===== src/rtl/pipe_reg_elastic.sv =====
// Elastic valid/ready pipeline register chain: DEPTH stages of WIDTH bits with flush and global enable.
// Optional macro PIPE_REG_ZERO_BUBBLE_EN zeroes the payload of every bubble and flushed stage.
module pipe_reg_elastic #(
    parameter int WIDTH = 71,
    parameter int DEPTH = 1
) (
    input  logic                         clk_i,
    input  logic                         rst_i,
    input  logic                         start_i,
    input  logic                         flush_i,
    input  logic                         in_valid_i,
    output logic                         in_ready_o,
    input  logic [WIDTH-1:0]             in_data_i,
    output logic                         out_valid_o,
    input  logic                         out_ready_i,
    output logic [WIDTH-1:0]             out_data_o,
    output logic [$clog2(DEPTH+1)-1:0]   occupancy_o
);

    localparam int OCC_W = $clog2(DEPTH + 1);

    if (DEPTH < 1 || DEPTH > 16) begin : g_depth_check
        $error("pipe_reg_elastic: DEPTH must be in 1..16");
    end

    logic                 run;
    logic [DEPTH-1:0]     en;
    logic [DEPTH-1:0]     stage_valid;
    logic [WIDTH-1:0]     stage_data [DEPTH];

    assign run = start_i & ~flush_i;

    // Enables ripple from the output side: a stage may load if it is empty or its successor moves.
    always_comb begin : enable_chain
        logic downstream;
        downstream = out_ready_i;
        en         = '0;
        for (int k = DEPTH - 1; k >= 0; k--) begin
            en[k]      = run & (~stage_valid[k] | downstream);
            downstream = en[k];
        end
    end

    for (genvar k = 0; k < DEPTH; k++) begin : g_stage
        logic             src_v;
        logic [WIDTH-1:0] src_d;
        logic             valid_q, valid_d;
        logic [WIDTH-1:0] data_q, data_d;

        if (k == 0) begin : g_src_in
            assign src_v = in_valid_i;
            assign src_d = in_data_i;
        end else begin : g_src_prev
            assign src_v = stage_valid[k-1];
            assign src_d = stage_data[k-1];
        end

        always_comb begin
            valid_d = valid_q;
            data_d  = data_q;
            if (flush_i) begin
                valid_d = 1'b0;
`ifdef PIPE_REG_ZERO_BUBBLE_EN
                data_d  = '0;
`endif
            end else if (en[k]) begin
                valid_d = src_v;
`ifdef PIPE_REG_ZERO_BUBBLE_EN
                data_d  = src_v ? src_d : '0;
`else
                data_d  = src_d;
`endif
            end
        end

        always_ff @(posedge clk_i or posedge rst_i) begin
            if (rst_i) begin
                valid_q <= 1'b0;
                data_q  <= '0;
            end else begin
                valid_q <= valid_d;
                data_q  <= data_d;
            end
        end

        assign stage_valid[k] = valid_q;
        assign stage_data[k]  = data_q;
    end

    always_comb begin
        occupancy_o = '0;
        for (int k = 0; k < DEPTH; k++) begin
            occupancy_o = occupancy_o + OCC_W'(stage_valid[k]);
        end
    end

    assign in_ready_o  = en[0];
    assign out_valid_o = stage_valid[DEPTH-1] & run;
    assign out_data_o  = stage_data[DEPTH-1];

endmodule


===== config.mk =====
export PLATFORM = asap7
export DESIGN_NAME = pipe_reg_elastic
export DESIGN_NICKNAME = d
export VERILOG_FILES = /design/src/rtl/pipe_reg_elastic.sv
export SDC_FILE = /design/constraint.sdc
export NUM_CORES = 1
export LEC_CHECK = 0
export ABC_AREA = 1
export BUFFER_PORTS_ARGS = -buffer_cell BUFx2_ASAP7_75t_R
export CAP_MARGIN = 40
export CORE_MARGIN = 2
export CORE_UTILIZATION = 30
export CORNER = WC
export DETAILED_ROUTE_END_ITERATION = 10
export HOLD_SLACK_MARGIN = 10.0
export SYNTH_ARGS = -nofsm -noshare
export SYNTH_HDL_FRONTEND = slang
export SYNTH_SLANG_ARGS = --single-unit

===== constraint.sdc =====
# times in ps, capacitances in fF
create_clock -name clk_i -period 520 [get_ports clk_i]
set_input_delay 130 -clock clk_i [delete_from_list [all_inputs] [get_ports clk_i]]
set_output_delay 130 -clock clk_i [all_outputs]
set_load 2 [all_outputs]

# Word-level counts from Yosys, hierarchy flattened
# Cells that the tools add are included.
# totals
reg_bits	72
in_bits	77
out_inout_bits	74
word_cells	12
# op_classes
muxes	2
bitwise	6
reduce_logical	2
# op_table
op	n
1-bit AND	3
1-bit two-way mux	2
1-bit inverter	2
2-bit AND reduction	1
2-bit nonzero test	1
1-bit bitwise OR	1

# Longest topological paths before layout
# Gate-level depths: netlist of the first run.
# depth
word_depth	5
depth_mapped	6
depth_no_buf	4

# Worst setup path after synthesis of the first run
# Ideal clock, no wire load.
# synth_timing
kind	input -> output
startpoint	input port flush_i
endpoint	output port out_valid_o
arrival_time_ps	278.1
required_ps	390.0
path_slack_ps	111.9
stages	4
path_buffers	1
cell_sequence	INVx1 > NAND2x2 > BUFx2 > NOR2x1
# synth_between
elab_chain_len	3
# synth_rtl
element	line_no	text
start, declared	10	input logic flush_i,
1-bit inverter (no source line)	n/a	
1-bit AND	31	assign run = start_i & ~flush_i;
1-bit AND	98	assign out_valid_o = stage_valid[DEPTH-1] & run;
end, declared	14	output logic out_valid_o,
# No other way between the ends.

# Worst setup path after layout of the first run
# layout_timing
startpoint	register g_stage[0].valid_q
endpoint	output port in_ready_o
# layout_between
elab_chain_len	3
# layout_rtl
element	line_no	text
start, declared	47	logic valid_q, valid_d;
start signal, assigned	81	valid_q <= valid_d;
1-bit inverter	39	en[k] = run & (~stage_valid[k] | downstream);
1-bit bitwise OR	39	
1-bit AND	39	
end, declared	12	output logic in_ready_o,
# No other way between the ends.

==> metrics.txt, run 1 <==
# TYPE chip_impl_metric gauge
chip_impl_info{name="run_status",value="complete, no violations"} 1
chip_impl_info{name="critPathCaptureType",value="primary output"} 1
chip_impl_metric{name="power_leakage",unit="µW"} 0.612
chip_impl_info{name="worstSetupStartpointType",value="register"} 1
chip_impl_metric{name="final_global_route_overflow_total",unit=""} 0
chip_impl_metric{name="max_cap_violations",unit=""} 0
chip_impl_metric{name="clock-skew-final",unit="ps"} 6.00
chip_impl_metric{name="seq_area_frac_synth",unit=""} 0.503
chip_impl_metric{name="post_cts_resize_count",unit=""} 0
chip_impl_metric{name="core_area",unit="µm²"} 177
chip_impl_metric{name="filler_cell_count",unit=""} 952
chip_impl_metric{name="route.detailed.drc",unit=""} 0
chip_impl_metric{name="insertedDiodeCount",unit=""} 0
chip_impl_metric{name="total_global_routing_track_utilization",unit=""} 0.0541
chip_impl_metric{name="clockBufferDepth",unit=""} 2
chip_impl_metric{name="post_cts_hold_buffer_count",unit=""} 0
chip_impl_metric{name="postSynthRegisterBits",unit=""} 72
chip_impl_metric{name="drtIter0Drc",unit=""} 73
chip_impl_info{name="clock-root-buffer",value="BUFx4_ASAP7_75t_R"} 1
chip_impl_metric{name="portBuffers",unit=""} 150
chip_impl_metric{name="timing_worst_slew_pin_value",unit="ps"} 212
chip_impl_metric{name="die_h",unit="µm"} 17.5
chip_impl_metric{name="finalWorstSetupSlack",unit="ps"} 55.7
chip_impl_metric{name="maximum_number_of_pins_on_one_net_before_global_route_repair",unit=""} 40
chip_impl_metric{name="fp-row-count",unit=""} 49
chip_impl_metric{name="delay_of_the_slowest_critical_path_stage",unit="ps"} 128
chip_impl_metric{name="power.density",unit="nW/µm²"} 4780
chip_impl_metric{name="routed_wl",unit="µm"} 1310
chip_impl_metric{name="final_layout_size_suffix_gt1_frac",unit=""} 0.294
chip_impl_metric{name="worst_ir_drop_vdd",unit="mV"} 1.24
chip_impl_metric{name="finalInstanceArea",unit="µm²"} 71.3
chip_impl_metric{name="data_required_time_of_the_worst_path",unit="ps"} 390
chip_impl_metric{name="clk_pin_slew_worst_paths",unit="ps"} 35
chip_impl_metric{name="die_x",unit="µm"} 17.5
chip_impl_metric{name="detailroute.via_count",unit=""} 3835
chip_impl_metric{name="utilization",unit=""} 0.402
chip_impl_metric{name="initial_util",unit=""} 0.307
chip_impl_metric{name="slew_headroom",unit=""} 0.338
chip_impl_metric{name="yosys_warnings",unit=""} 1
chip_impl_metric{name="detailedRoute.firstPassIterationCount",unit=""} 3
chip_impl_metric{name="dp_slack",unit="ps"} 109
chip_impl_metric{name="synth_top_area_share",unit=""} 0.503
chip_impl_metric{name="max_clock_freq",unit="MHz"} 2150
chip_impl_metric{name="crit_arrival",unit="ps"} 334
chip_impl_metric{name="postcts_setup_bufs",unit=""} 0
chip_impl_metric{name="dp_hpwl",unit="µm"} 1040
chip_impl_metric{name="clk-insertion-delay-late",unit="ps"} 91
chip_impl_metric{name="dpl_cell_area",unit="µm²"} 69.4
chip_impl_info{name="path_class",value="register to primary output"} 1
chip_impl_metric{name="layout.cells.non_filler",unit=""} 717
chip_impl_metric{name="finalWorstPathRequiredPeriod",unit="ps"} 464
chip_impl_info{name="worstPathCellList",value="NOR2x2 -> NOR2x1 -> BUFx2"} 1
chip_impl_metric{name="synth.avg_cell_area",unit="µm²"} 0.138
chip_impl_metric{name="place.detailed.instances",unit=""} 701
chip_impl_metric{name="timing.final.hold_violations",unit=""} 0
chip_impl_metric{name="grt_pass1_wl",unit="µm"} 2080
chip_impl_info{name="tritoncts",value="built"} 1
chip_impl_metric{name="boundaryPins",unit=""} 151
chip_impl_metric{name="synth_cell_type_count",unit=""} 13
chip_impl_metric{name="num-nets-final",unit=""} 691
chip_impl_info{name="rsz0062_at_grt",value="false"} 1
chip_impl_metric{name="detailed_route_wire_length_per_cell",unit="µm"} 1.83
chip_impl_metric{name="fp.dieArea",unit="µm²"} 305
chip_impl_metric{name="globalplace.congestion",unit=""} 0.551
chip_impl_info{name="timing.hold.worst.class",value="primary input to register"} 1
chip_impl_metric{name="setup_viol_count_final",unit=""} 0
chip_impl_metric{name="antenna_violating_nets_post_route",unit=""} 0
chip_impl_info{name="top_cells_by_count_synth",value="147 x INVx1_ASAP7_75t_R, 142 x OAI21x1_ASAP7_75t_R, 72 x DFFASRHQNx1_ASAP7_75t_R"} 1
chip_impl_metric{name="grt_pass1_vias",unit=""} 3876
chip_impl_metric{name="synthesis.instances",unit=""} 393
chip_impl_info{name="critPathSlowestCell",value="DFFASRHQNx1_ASAP7_75t_R"} 1
chip_impl_metric{name="dr_vias_cell",unit=""} 5.35
chip_impl_metric{name="synthToLayoutAreaGrowth",unit="%"} 31.3
chip_impl_metric{name="asyncSetResetFlopFracSynth",unit=""} 1.00
chip_impl_metric{name="final.period_utilization",unit=""} 0.893
chip_impl_info{name="synth.top_cells.by_area",value="DFFASRHQNx1_ASAP7_75t_R 50%, OAI21x1_ASAP7_75t_R 30%, INVx1_ASAP7_75t_R 12%"} 1
chip_impl_info{name="synth.most_common_cell",value="INVx1_ASAP7_75t_R"} 1
chip_impl_metric{name="cts.htree.levels",unit=""} 3
chip_impl_info{name="synth_top_area_cell",value="DFFASRHQNx1_ASAP7_75t_R"} 1
chip_impl_metric{name="maxSlewViolCount",unit=""} 0
chip_impl_metric{name="cts_made_buffers",unit=""} 9
chip_impl_metric{name="setup_tns",unit="ps"} 0
chip_impl_info{name="synth-main-ff-cell",value="DFFASRHQNx1_ASAP7_75t_R"} 1
chip_impl_metric{name="numClockSinks",unit=""} 72
chip_impl_metric{name="syn-cell-area",unit="µm²"} 54.3
chip_impl_metric{name="worstPathMaxFanout",unit=""} 4
## layout by cell type, fill, tap and decap left out
master                   count
BUFx2_ASAP7_75t_R          153
INVx1_ASAP7_75t_R          146
OAI21x1_ASAP7_75t_R        142
DFFASRHQNx1_ASAP7_75t_R     72
TIEHIx1_ASAP7_75t_R         72
BUFx4_ASAP7_75t_R            9
BUFx3_ASAP7_75t_R            5
NOR2x1_ASAP7_75t_R           3
INVx3_ASAP7_75t_R            3
BUFx6f_ASAP7_75t_R           3
NAND2x2_ASAP7_75t_R          2
BUFx8_ASAP7_75t_R            2
BUFx10_ASAP7_75t_R           2
BUFx5_ASAP7_75t_R            2
NOR2x2_ASAP7_75t_R           1
AO21x1_ASAP7_75t_R           1
AOI21x1_ASAP7_75t_R          1
## layout make-up
class,count,area (µm²),area share
Multi-Input combinational cell,150,17.5,0.245
Tie cell,72,3.15,0.0442
Clock buffer,15,1.82,0.0256
Sequential cell,72,27.3,0.383
Tap cell,98,2.86,0.0401
Timing Repair Buffer,161,12.1,0.170
Clock inverter,1,0.0729,0.00102
Inverter,148,6.53,0.0916
## cells by family (layout without fill, tap and decap cells)
kind of cell,after synthesis,after routing,share of synthesized area
buf+inv,170,325,0.175
compound gates,144,144,0.309
flops,72,72,0.503
simple gates,6,6,0.0129
other cells,1,72,0.000805
## critical path, delay by kind of cell (launching register included)
kind          cells  cell delay (ps)
buf+inv           1               41
flops             1              128
simple gates      2               72
## path summary, 6_finish.rpt
kind	start	to	cells after the start	slack, ps
setup reg to reg	g_stage[0].valid_q	out_data_o[37]	4	138
min in group asynchronous	rst_i	out_data_o[42]	2	69
max in group asynchronous	rst_i	out_data_o[16]	3	323
hold / removal	in_data_i[50]	out_data_o[50]	3	59
setup / recovery	g_stage[0].valid_q	in_ready_o	3	56
hold reg to reg	out_data_o[36]	out_data_o[36]	3	94
## per-layer routing
metal	global-route usage	wire length [µm]	vias up
M6	0	0	0
M3	0.0988	587	241
M2	0.107	449	1976
M7	0	0	-
M4	0.0321	168	93
M5	0.0296	109	0
M1	-	-	1525
## where the power goes
| part | switching (µW) | internal (µW) | total (µW) |
|---|---|---|---|
| registers | 5.55 | 128 | 134 |
| clock network | 43.3 | 50.4 | 93.8 |
| logic | 70.4 | 42.9 | 114 |
| total | 119 | 221 | 341 |
## registers in the layout (all words and copies together) (netlist names)
| signal | flops |
|---|---|
| out_data_o | 71 |
| g_stage.valid_q | 1 |
## per-stage QoR
step	power, µW	hold WS, ps
global route	357	50.8
detailed placement	252	94.9
floorplan	216	106
global placement	251	93.9
CTS	346	54.0
finish	341	58.9
Note: power is estimated with default switching activity, not from simulation.
==> run 2: changes to the inputs <==
Settings changed: ABC_AREA 1 to 0.
==> run 2 against run 1 <==
Against the previous run: core utilization rose by 1.0 points; combinational power is 11% lower; synthesized area down 8.8%; sequential share of layout area up 3.5 points; non-clock buffer count is 1 lower; critical path depth shrank 1; power fell by 0.87%; register-to-register slack barely moved; critical path type unchanged.
==> metrics.txt, run 2 <==
# TYPE chip_impl_metric gauge
chip_impl_info{name="worstSetupStartpointType",value="register"} 1
chip_impl_metric{name="insertedDiodeCount",unit=""} 0
chip_impl_metric{name="synth.avg_cell_area",unit="µm²"} 0.152
chip_impl_metric{name="final.period_utilization",unit=""} 0.909
chip_impl_info{name="tritoncts",value="built"} 1
chip_impl_metric{name="portBuffers",unit=""} 150
chip_impl_metric{name="timing_worst_slew_pin_value",unit="ps"} 194
chip_impl_metric{name="max_cap_violations",unit=""} 0
chip_impl_metric{name="final_layout_size_suffix_gt1_frac",unit=""} 0.464
chip_impl_metric{name="grt_pass1_vias",unit=""} 3778
chip_impl_metric{name="numClockSinks",unit=""} 72
chip_impl_metric{name="power_leakage",unit="µW"} 0.583
chip_impl_metric{name="yosys_warnings",unit=""} 1
chip_impl_metric{name="boundaryPins",unit=""} 151
chip_impl_metric{name="globalplace.congestion",unit=""} 0.557
chip_impl_metric{name="utilization",unit=""} 0.413
chip_impl_metric{name="clockBufferDepth",unit=""} 2
chip_impl_metric{name="setup_viol_count_final",unit=""} 0
chip_impl_metric{name="antenna_violating_nets_post_route",unit=""} 0
chip_impl_metric{name="synthesis.instances",unit=""} 326
chip_impl_metric{name="drtIter0Drc",unit=""} 119
chip_impl_info{name="synth_top_area_cell",value="DFFASRHQNx1_ASAP7_75t_R"} 1
chip_impl_metric{name="filler_cell_count",unit=""} 804
chip_impl_info{name="run_status",value="complete, no violations"} 1
chip_impl_info{name="timing.hold.worst.class",value="primary input to register"} 1
chip_impl_metric{name="grt_pass1_wl",unit="µm"} 2120
chip_impl_metric{name="detailedRoute.firstPassIterationCount",unit=""} 4
chip_impl_metric{name="max_clock_freq",unit="MHz"} 2120
chip_impl_metric{name="clk-insertion-delay-late",unit="ps"} 92
chip_impl_metric{name="dp_hpwl",unit="µm"} 1020
chip_impl_info{name="critPathCaptureType",value="primary output"} 1
chip_impl_info{name="critPathSlowestCell",value="DFFASRHQNx1_ASAP7_75t_R"} 1
chip_impl_metric{name="postSynthRegisterBits",unit=""} 72
chip_impl_metric{name="detailroute.via_count",unit=""} 3976
chip_impl_metric{name="ff_latch_area",unit="µm²"} 27.3
chip_impl_metric{name="multi_input_comb_area",unit="µm²"} 15.1
chip_impl_metric{name="finalWorstPathRequiredPeriod",unit="ps"} 473
chip_impl_info{name="final_common_cell",value="BUFx2_ASAP7_75t_R"} 1
chip_impl_metric{name="cts.htree.levels",unit=""} 3
chip_impl_metric{name="synth_top_area_share",unit=""} 0.551
chip_impl_metric{name="maxSlewViolCount",unit=""} 0
chip_impl_metric{name="setup_tns",unit="ps"} 0
chip_impl_info{name="clock-root-buffer",value="BUFx4_ASAP7_75t_R"} 1
chip_impl_metric{name="die_h",unit="µm"} 16.8
chip_impl_info{name="layout.cells.most_common_list",value="150 x BUFx2_ASAP7_75t_R, 72 x INVx1_ASAP7_75t_R, 72 x DFFASRHQNx1_ASAP7_75t_R, 72 x TIEHIx1_ASAP7_75t_R, 71 x OA21x2_ASAP7_75t_R"} 1
chip_impl_metric{name="power.density",unit="nW/µm²"} 5180
chip_impl_metric{name="core_area",unit="µm²"} 158
chip_impl_metric{name="timing.final.hold_violations",unit=""} 0
chip_impl_metric{name="route.detailed.drc",unit=""} 0
chip_impl_metric{name="total_global_routing_track_utilization",unit=""} 0.0599
chip_impl_metric{name="clk_pin_slew_worst_paths",unit="ps"} 35
chip_impl_metric{name="post_cts_resize_count",unit=""} 0
chip_impl_metric{name="die_x",unit="µm"} 16.8
chip_impl_metric{name="synthToLayoutAreaGrowth",unit="%"} 31.9
chip_impl_metric{name="final_global_route_overflow_total",unit=""} 0
chip_impl_metric{name="asyncSetResetFlopFracSynth",unit=""} 1.00
chip_impl_metric{name="maximum_number_of_pins_on_one_net_before_global_route_repair",unit=""} 73
chip_impl_info{name="synth-main-ff-cell",value="DFFASRHQNx1_ASAP7_75t_R"} 1
chip_impl_info{name="top_cells_by_count_synth",value="74 x INVx1_ASAP7_75t_R, 72 x DFFASRHQNx1_ASAP7_75t_R, 71 x OA21x2_ASAP7_75t_R"} 1
chip_impl_metric{name="worstPathMaxFanout",unit=""} 10
chip_impl_metric{name="largest_register_ffs",unit=""} 71
chip_impl_metric{name="delay_of_the_slowest_critical_path_stage",unit="ps"} 115
chip_impl_metric{name="data_required_time_of_the_worst_path",unit="ps"} 390
chip_impl_metric{name="fp-row-count",unit=""} 46
chip_impl_metric{name="clock-skew-final",unit="ps"} 6.02
chip_impl_metric{name="syn-cell-area",unit="µm²"} 49.5
chip_impl_metric{name="crit_arrival",unit="ps"} 343
chip_impl_metric{name="synth_cell_type_count",unit=""} 16
chip_impl_metric{name="slew_headroom",unit=""} 0.394
chip_impl_metric{name="worst_ir_drop_vdd",unit="mV"} 1.27
chip_impl_metric{name="num-nets-final",unit=""} 615
chip_impl_info{name="synth.top_cells.by_area",value="DFFASRHQNx1_ASAP7_75t_R 55%, OA21x2_ASAP7_75t_R 15%, OR4x1_ASAP7_75t_R 14%"} 1
chip_impl_info{name="synth.most_common_cell",value="INVx1_ASAP7_75t_R"} 1
chip_impl_metric{name="fp.dieArea",unit="µm²"} 284
chip_impl_metric{name="detailed_route_wire_length_per_cell",unit="µm"} 2.23
chip_impl_metric{name="seq_area_frac_synth",unit=""} 0.551
chip_impl_metric{name="cts_made_buffers",unit=""} 9
chip_impl_metric{name="dr_vias_cell",unit=""} 6.26
chip_impl_metric{name="initial_util",unit=""} 0.313
chip_impl_info{name="worstPathCellList",value="OA211x2 -> BUFx2"} 1
chip_impl_metric{name="postcts_setup_bufs",unit=""} 0
chip_impl_info{name="rsz0062_at_grt",value="false"} 1
chip_impl_info{name="path_class",value="register to primary output"} 1
chip_impl_metric{name="routed_wl",unit="µm"} 1420
chip_impl_metric{name="post_cts_hold_buffer_count",unit=""} 0
[run 2: worst max-delay path, delay by kind of cell (launching register included)]
family,cells,cell delay (ps)
flops,1,115
buf+inv,1,50
compound gates,1,85
[run 2: cell type report]
type	instances	share of cell area
tie cells	72	0.0482
multi-input cells	148	0.231
clock buffers	13	0.0245
well taps	92	0.0411
flip-flops and latches	72	0.418
clock inverters	3	0.00379
inverters	75	0.0513
repair buffers	160	0.182
[run 2: power breakdown]
group | leakage, µW | internal [µW] | switching [µW]
registers | 0.191 | 139 | 5.56
logic | 0.359 | 48.0 | 52.4
clock network | 0.0324 | 46.8 | 45.9
[run 2: cells by family (layout without fill, tap and decap cells)]
group | count (synthesis) | after routing | synth area share
AO/OA/AOI/OAI | 74 | 74 | 0.153
buffers and inverters | 105 | 251 | 0.143
flip-flops | 72 | 72 | 0.551
other | 1 | 72 | 0.000883
AND/OR/NAND/NOR | 74 | 74 | 0.152
[run 2: stage by stage]
stage	setup slack (ps)	cells	power, µW	hold WS (ps)	area (µm²)
after global routing	28.3	635	352	58.8	65.3
after CTS	41.2	635	342	62.7	65.3
after detailed placement	91.7	619	249	105	63.5
after global placement	96.2	619	249	106	63.5
final	47.3	635	338	66.7	65.3
after floorplan	60.4	397	215	114	52.6
[run 2: metal layers]
layer,vias up,global-route usage,wire length [µm]
M2,2132,0.131,550
M5,2,0.0336,113
M4,99,0.0350,185
M7,-,0,0
M6,0,0,0
M1,1445,-,-
M3,298,0.0984,567
[run 2: path summary, 6_finish.rpt]
| check | depth (start not counted) | end | startpoint | slack [ps] |
|---|---|---|---|---|
| worst max-delay path | 2 | in_ready_o | g_stage[0].valid_q | 47 |
| worst min register to register | 2 | out_data_o[38] | out_data_o[38] | 105 |
| worst min-delay path | 3 | g_stage[0].valid_q | in_valid_i | 67 |
| min in group asynchronous | 2 | g_stage[0].valid_q | rst_i | 74 |
| worst max register to register | 4 | out_data_o[63] | g_stage[0].valid_q | 140 |
| max in group asynchronous | 3 | out_data_o[29] | rst_i | 297 |
==> run 3: changes to the inputs <==
Settings changed: CELL_PAD_IN_SITES_DETAIL_PLACEMENT set to 1, CELL_PAD_IN_SITES_GLOBAL_PLACEMENT set to 2, PLACE_DENSITY_LB_ADDON set to 0.1.
==> run 3 against run 2 <==
Against the previous run: maximum frequency is 6.6% higher; sequential cell count stayed put; worst setup slack better by 29 ps.
==> metrics.txt, run 3 (synthesis gave the netlist of run 2 again) <==
# TYPE chip_impl_metric gauge
chip_impl_metric{name="fp.dieArea",unit="µm²"} 284
chip_impl_metric{name="post_cts_hold_buffer_count",unit=""} 0
chip_impl_metric{name="worstPathMaxFanout",unit=""} 4
chip_impl_info{name="clock-root-buffer",value="BUFx4_ASAP7_75t_R"} 1
chip_impl_metric{name="finalInstanceArea",unit="µm²"} 65.3
chip_impl_metric{name="detailed_route_wire_length_per_cell",unit="µm"} 2.33
chip_impl_metric{name="cts.htree.levels",unit=""} 3
chip_impl_metric{name="routed_wl",unit="µm"} 1480
chip_impl_metric{name="detailroute.via_count",unit=""} 3907
chip_impl_metric{name="initial_util",unit=""} 0.313
chip_impl_info{name="worstPathCellList",value="INVx1 -> AND3x1 -> BUFx2"} 1
chip_impl_metric{name="timing.final.hold_violations",unit=""} 0
chip_impl_metric{name="slew_headroom",unit=""} 0.288
chip_impl_metric{name="cts_made_buffers",unit=""} 9
chip_impl_metric{name="detailroute.wirelength.m3",unit="µm"} 600
chip_impl_info{name="critPathCaptureType",value="primary output"} 1
chip_impl_metric{name="total_global_routing_track_utilization",unit=""} 0.0623
chip_impl_metric{name="timing_worst_slew_pin_value",unit="ps"} 228
chip_impl_metric{name="globalplace.congestion",unit=""} 0.561
chip_impl_metric{name="final_global_route_overflow_total",unit=""} 0
chip_impl_metric{name="dp_hpwl",unit="µm"} 1050
chip_impl_metric{name="delay_of_the_slowest_critical_path_stage",unit="ps"} 114
chip_impl_metric{name="maximum_number_of_pins_on_one_net_before_global_route_repair",unit=""} 73
chip_impl_metric{name="die_x",unit="µm"} 16.8
chip_impl_metric{name="core_area",unit="µm²"} 158
chip_impl_metric{name="synthToLayoutAreaGrowth",unit="%"} 32.0
chip_impl_metric{name="dpl_cell_area",unit="µm²"} 63.5
chip_impl_info{name="tritoncts",value="built"} 1
chip_impl_metric{name="portBuffers",unit=""} 150
chip_impl_metric{name="max_clock_freq",unit="MHz"} 2250
chip_impl_metric{name="clk-insertion-delay-late",unit="ps"} 92
chip_impl_metric{name="layout.cells.non_filler",unit=""} 634
chip_impl_metric{name="largest_register_ffs",unit=""} 71
chip_impl_metric{name="finalWorstPathRequiredPeriod",unit="ps"} 444
chip_impl_metric{name="utilization",unit=""} 0.413
chip_impl_metric{name="power.density",unit="nW/µm²"} 5180
chip_impl_metric{name="dr_wl_m4",unit="µm"} 184
chip_impl_metric{name="post_cts_resize_count",unit=""} 0
chip_impl_metric{name="boundaryPins",unit=""} 151
chip_impl_metric{name="max_cap_violations",unit=""} 0
chip_impl_metric{name="holdWs",unit="ps"} 62.8
chip_impl_metric{name="data_required_time_of_the_worst_path",unit="ps"} 390
chip_impl_metric{name="numClockSinks",unit=""} 72
chip_impl_metric{name="clockBufferDepth",unit=""} 2
chip_impl_metric{name="route.detailed.drc",unit=""} 0
chip_impl_metric{name="grt_pass1_wl",unit="µm"} 2180
chip_impl_metric{name="worst_ir_drop_vdd",unit="mV"} 1.27
chip_impl_metric{name="clk_pin_slew_worst_paths",unit="ps"} 36
chip_impl_metric{name="power_leakage",unit="µW"} 0.581
chip_impl_metric{name="final_layout_size_suffix_gt1_frac",unit=""} 0.463
chip_impl_info{name="path_class",value="register to primary output"} 1
chip_impl_metric{name="place.detailed.instances",unit=""} 618
chip_impl_metric{name="wirelength_m2",unit="µm"} 565
chip_impl_metric{name="maxSlewViolCount",unit=""} 0
chip_impl_metric{name="detailedRoute.firstPassIterationCount",unit=""} 4
chip_impl_metric{name="clock-skew-final",unit="ps"} 5.70
chip_impl_info{name="critPathSlowestCell",value="DFFASRHQNx1_ASAP7_75t_R"} 1
chip_impl_info{name="layout.cells.most_common_list",value="154 x BUFx2_ASAP7_75t_R, 72 x INVx1_ASAP7_75t_R, 72 x DFFASRHQNx1_ASAP7_75t_R, 72 x TIEHIx1_ASAP7_75t_R, 71 x OA21x2_ASAP7_75t_R"} 1
chip_impl_metric{name="num-nets-final",unit=""} 614
chip_impl_info{name="rsz0062_at_grt",value="false"} 1
chip_impl_metric{name="crit_arrival",unit="ps"} 314
chip_impl_info{name="run_status",value="complete, no violations"} 1
chip_impl_metric{name="setup_tns",unit="ps"} 0
chip_impl_metric{name="final.period_utilization",unit=""} 0.853
chip_impl_metric{name="dr_vias_cell",unit=""} 6.16
chip_impl_metric{name="grt_pass1_vias",unit=""} 3714
chip_impl_metric{name="antenna_violating_nets_post_route",unit=""} 0
chip_impl_info{name="worstSetupStartpointType",value="register"} 1
chip_impl_info{name="final_common_cell",value="BUFx2_ASAP7_75t_R"} 1
chip_impl_metric{name="insertedDiodeCount",unit=""} 0
chip_impl_metric{name="postcts_setup_bufs",unit=""} 0
chip_impl_metric{name="die_h",unit="µm"} 16.8
chip_impl_metric{name="fp-row-count",unit=""} 46
chip_impl_info{name="timing.hold.worst.class",value="primary input to asynchronous set/reset pin"} 1
chip_impl_metric{name="drtIter0Drc",unit=""} 78
chip_impl_metric{name="setup_viol_count_final",unit=""} 0
## run 3: metal layers
| metal | up-vias | global-route usage |
|---|---|---|
| M6 | 0 | 0 |
| M3 | 235 | 0.105 |
| M4 | 103 | 0.0416 |
| M1 | 1443 | - |
| M7 | - | 0 |
| M5 | 2 | 0.0341 |
| M2 | 2124 | 0.130 |
## run 3: worst paths after layout
check | depth (start not counted) | from | slack (ps) | end
setup / recovery | 3 | g_stage[0].valid_q | 76 | out_valid_o
hold / removal | 2 | rst_i | 63 | out_data_o[45]
setup reg to reg | 3 | g_stage[0].valid_q | 130 | out_data_o[49]
hold reg to reg | 2 | out_data_o[38] | 105 | out_data_o[38]
max in group asynchronous | 3 | rst_i | 318 | out_data_o[48]
min in group clk_i | 3 | in_valid_i | 70 | g_stage[0].valid_q
## run 3: metrics by stage
| stage | setup slack (ps) | power, µW |
|---|---|---|
| 6_report | 76.4 | 338 |
| 5_1_grt | 60.5 | 352 |
| 4_1_cts | 70.7 | 343 |
| 3_5_place_dp | 84.9 | 250 |
| 3_3_place_gp | 88.7 | 250 |
| 2_1_floorplan | 60.4 | 215 |
## run 3: worst max-delay path, delay by kind of cell, from the launching register on
| kind | cells | cell delay [ps] |
|---|---|---|
| flip-flops | 1 | 114 |
| buffers and inverters | 2 | 64 |
| AND/OR/NAND/NOR | 1 | 43 |
## run 3: power by group
part	switching, µW	leakage, µW	internal [µW]
sequential	5.52	0.191	139
clock	43.9	0.0323	49.3
combinational	52.0	0.357	48.1
total	101	0.581	236
## run 3: final cells by class
| cell class | count | area [µm²] |
|---|---|---|
| Clock buffer | 15 | 1.79 |
| Fill cell | 1053 | 92.9 |
| Multi-Input combinational cell | 148 | 15.1 |
| Tap cell | 92 | 2.68 |
| Clock inverter | 1 | 0.0875 |
| Inverter | 75 | 3.35 |
| Timing Repair Buffer | 159 | 11.9 |
| Sequential cell | 72 | 27.3 |
| Tie cell | 72 | 3.15 |
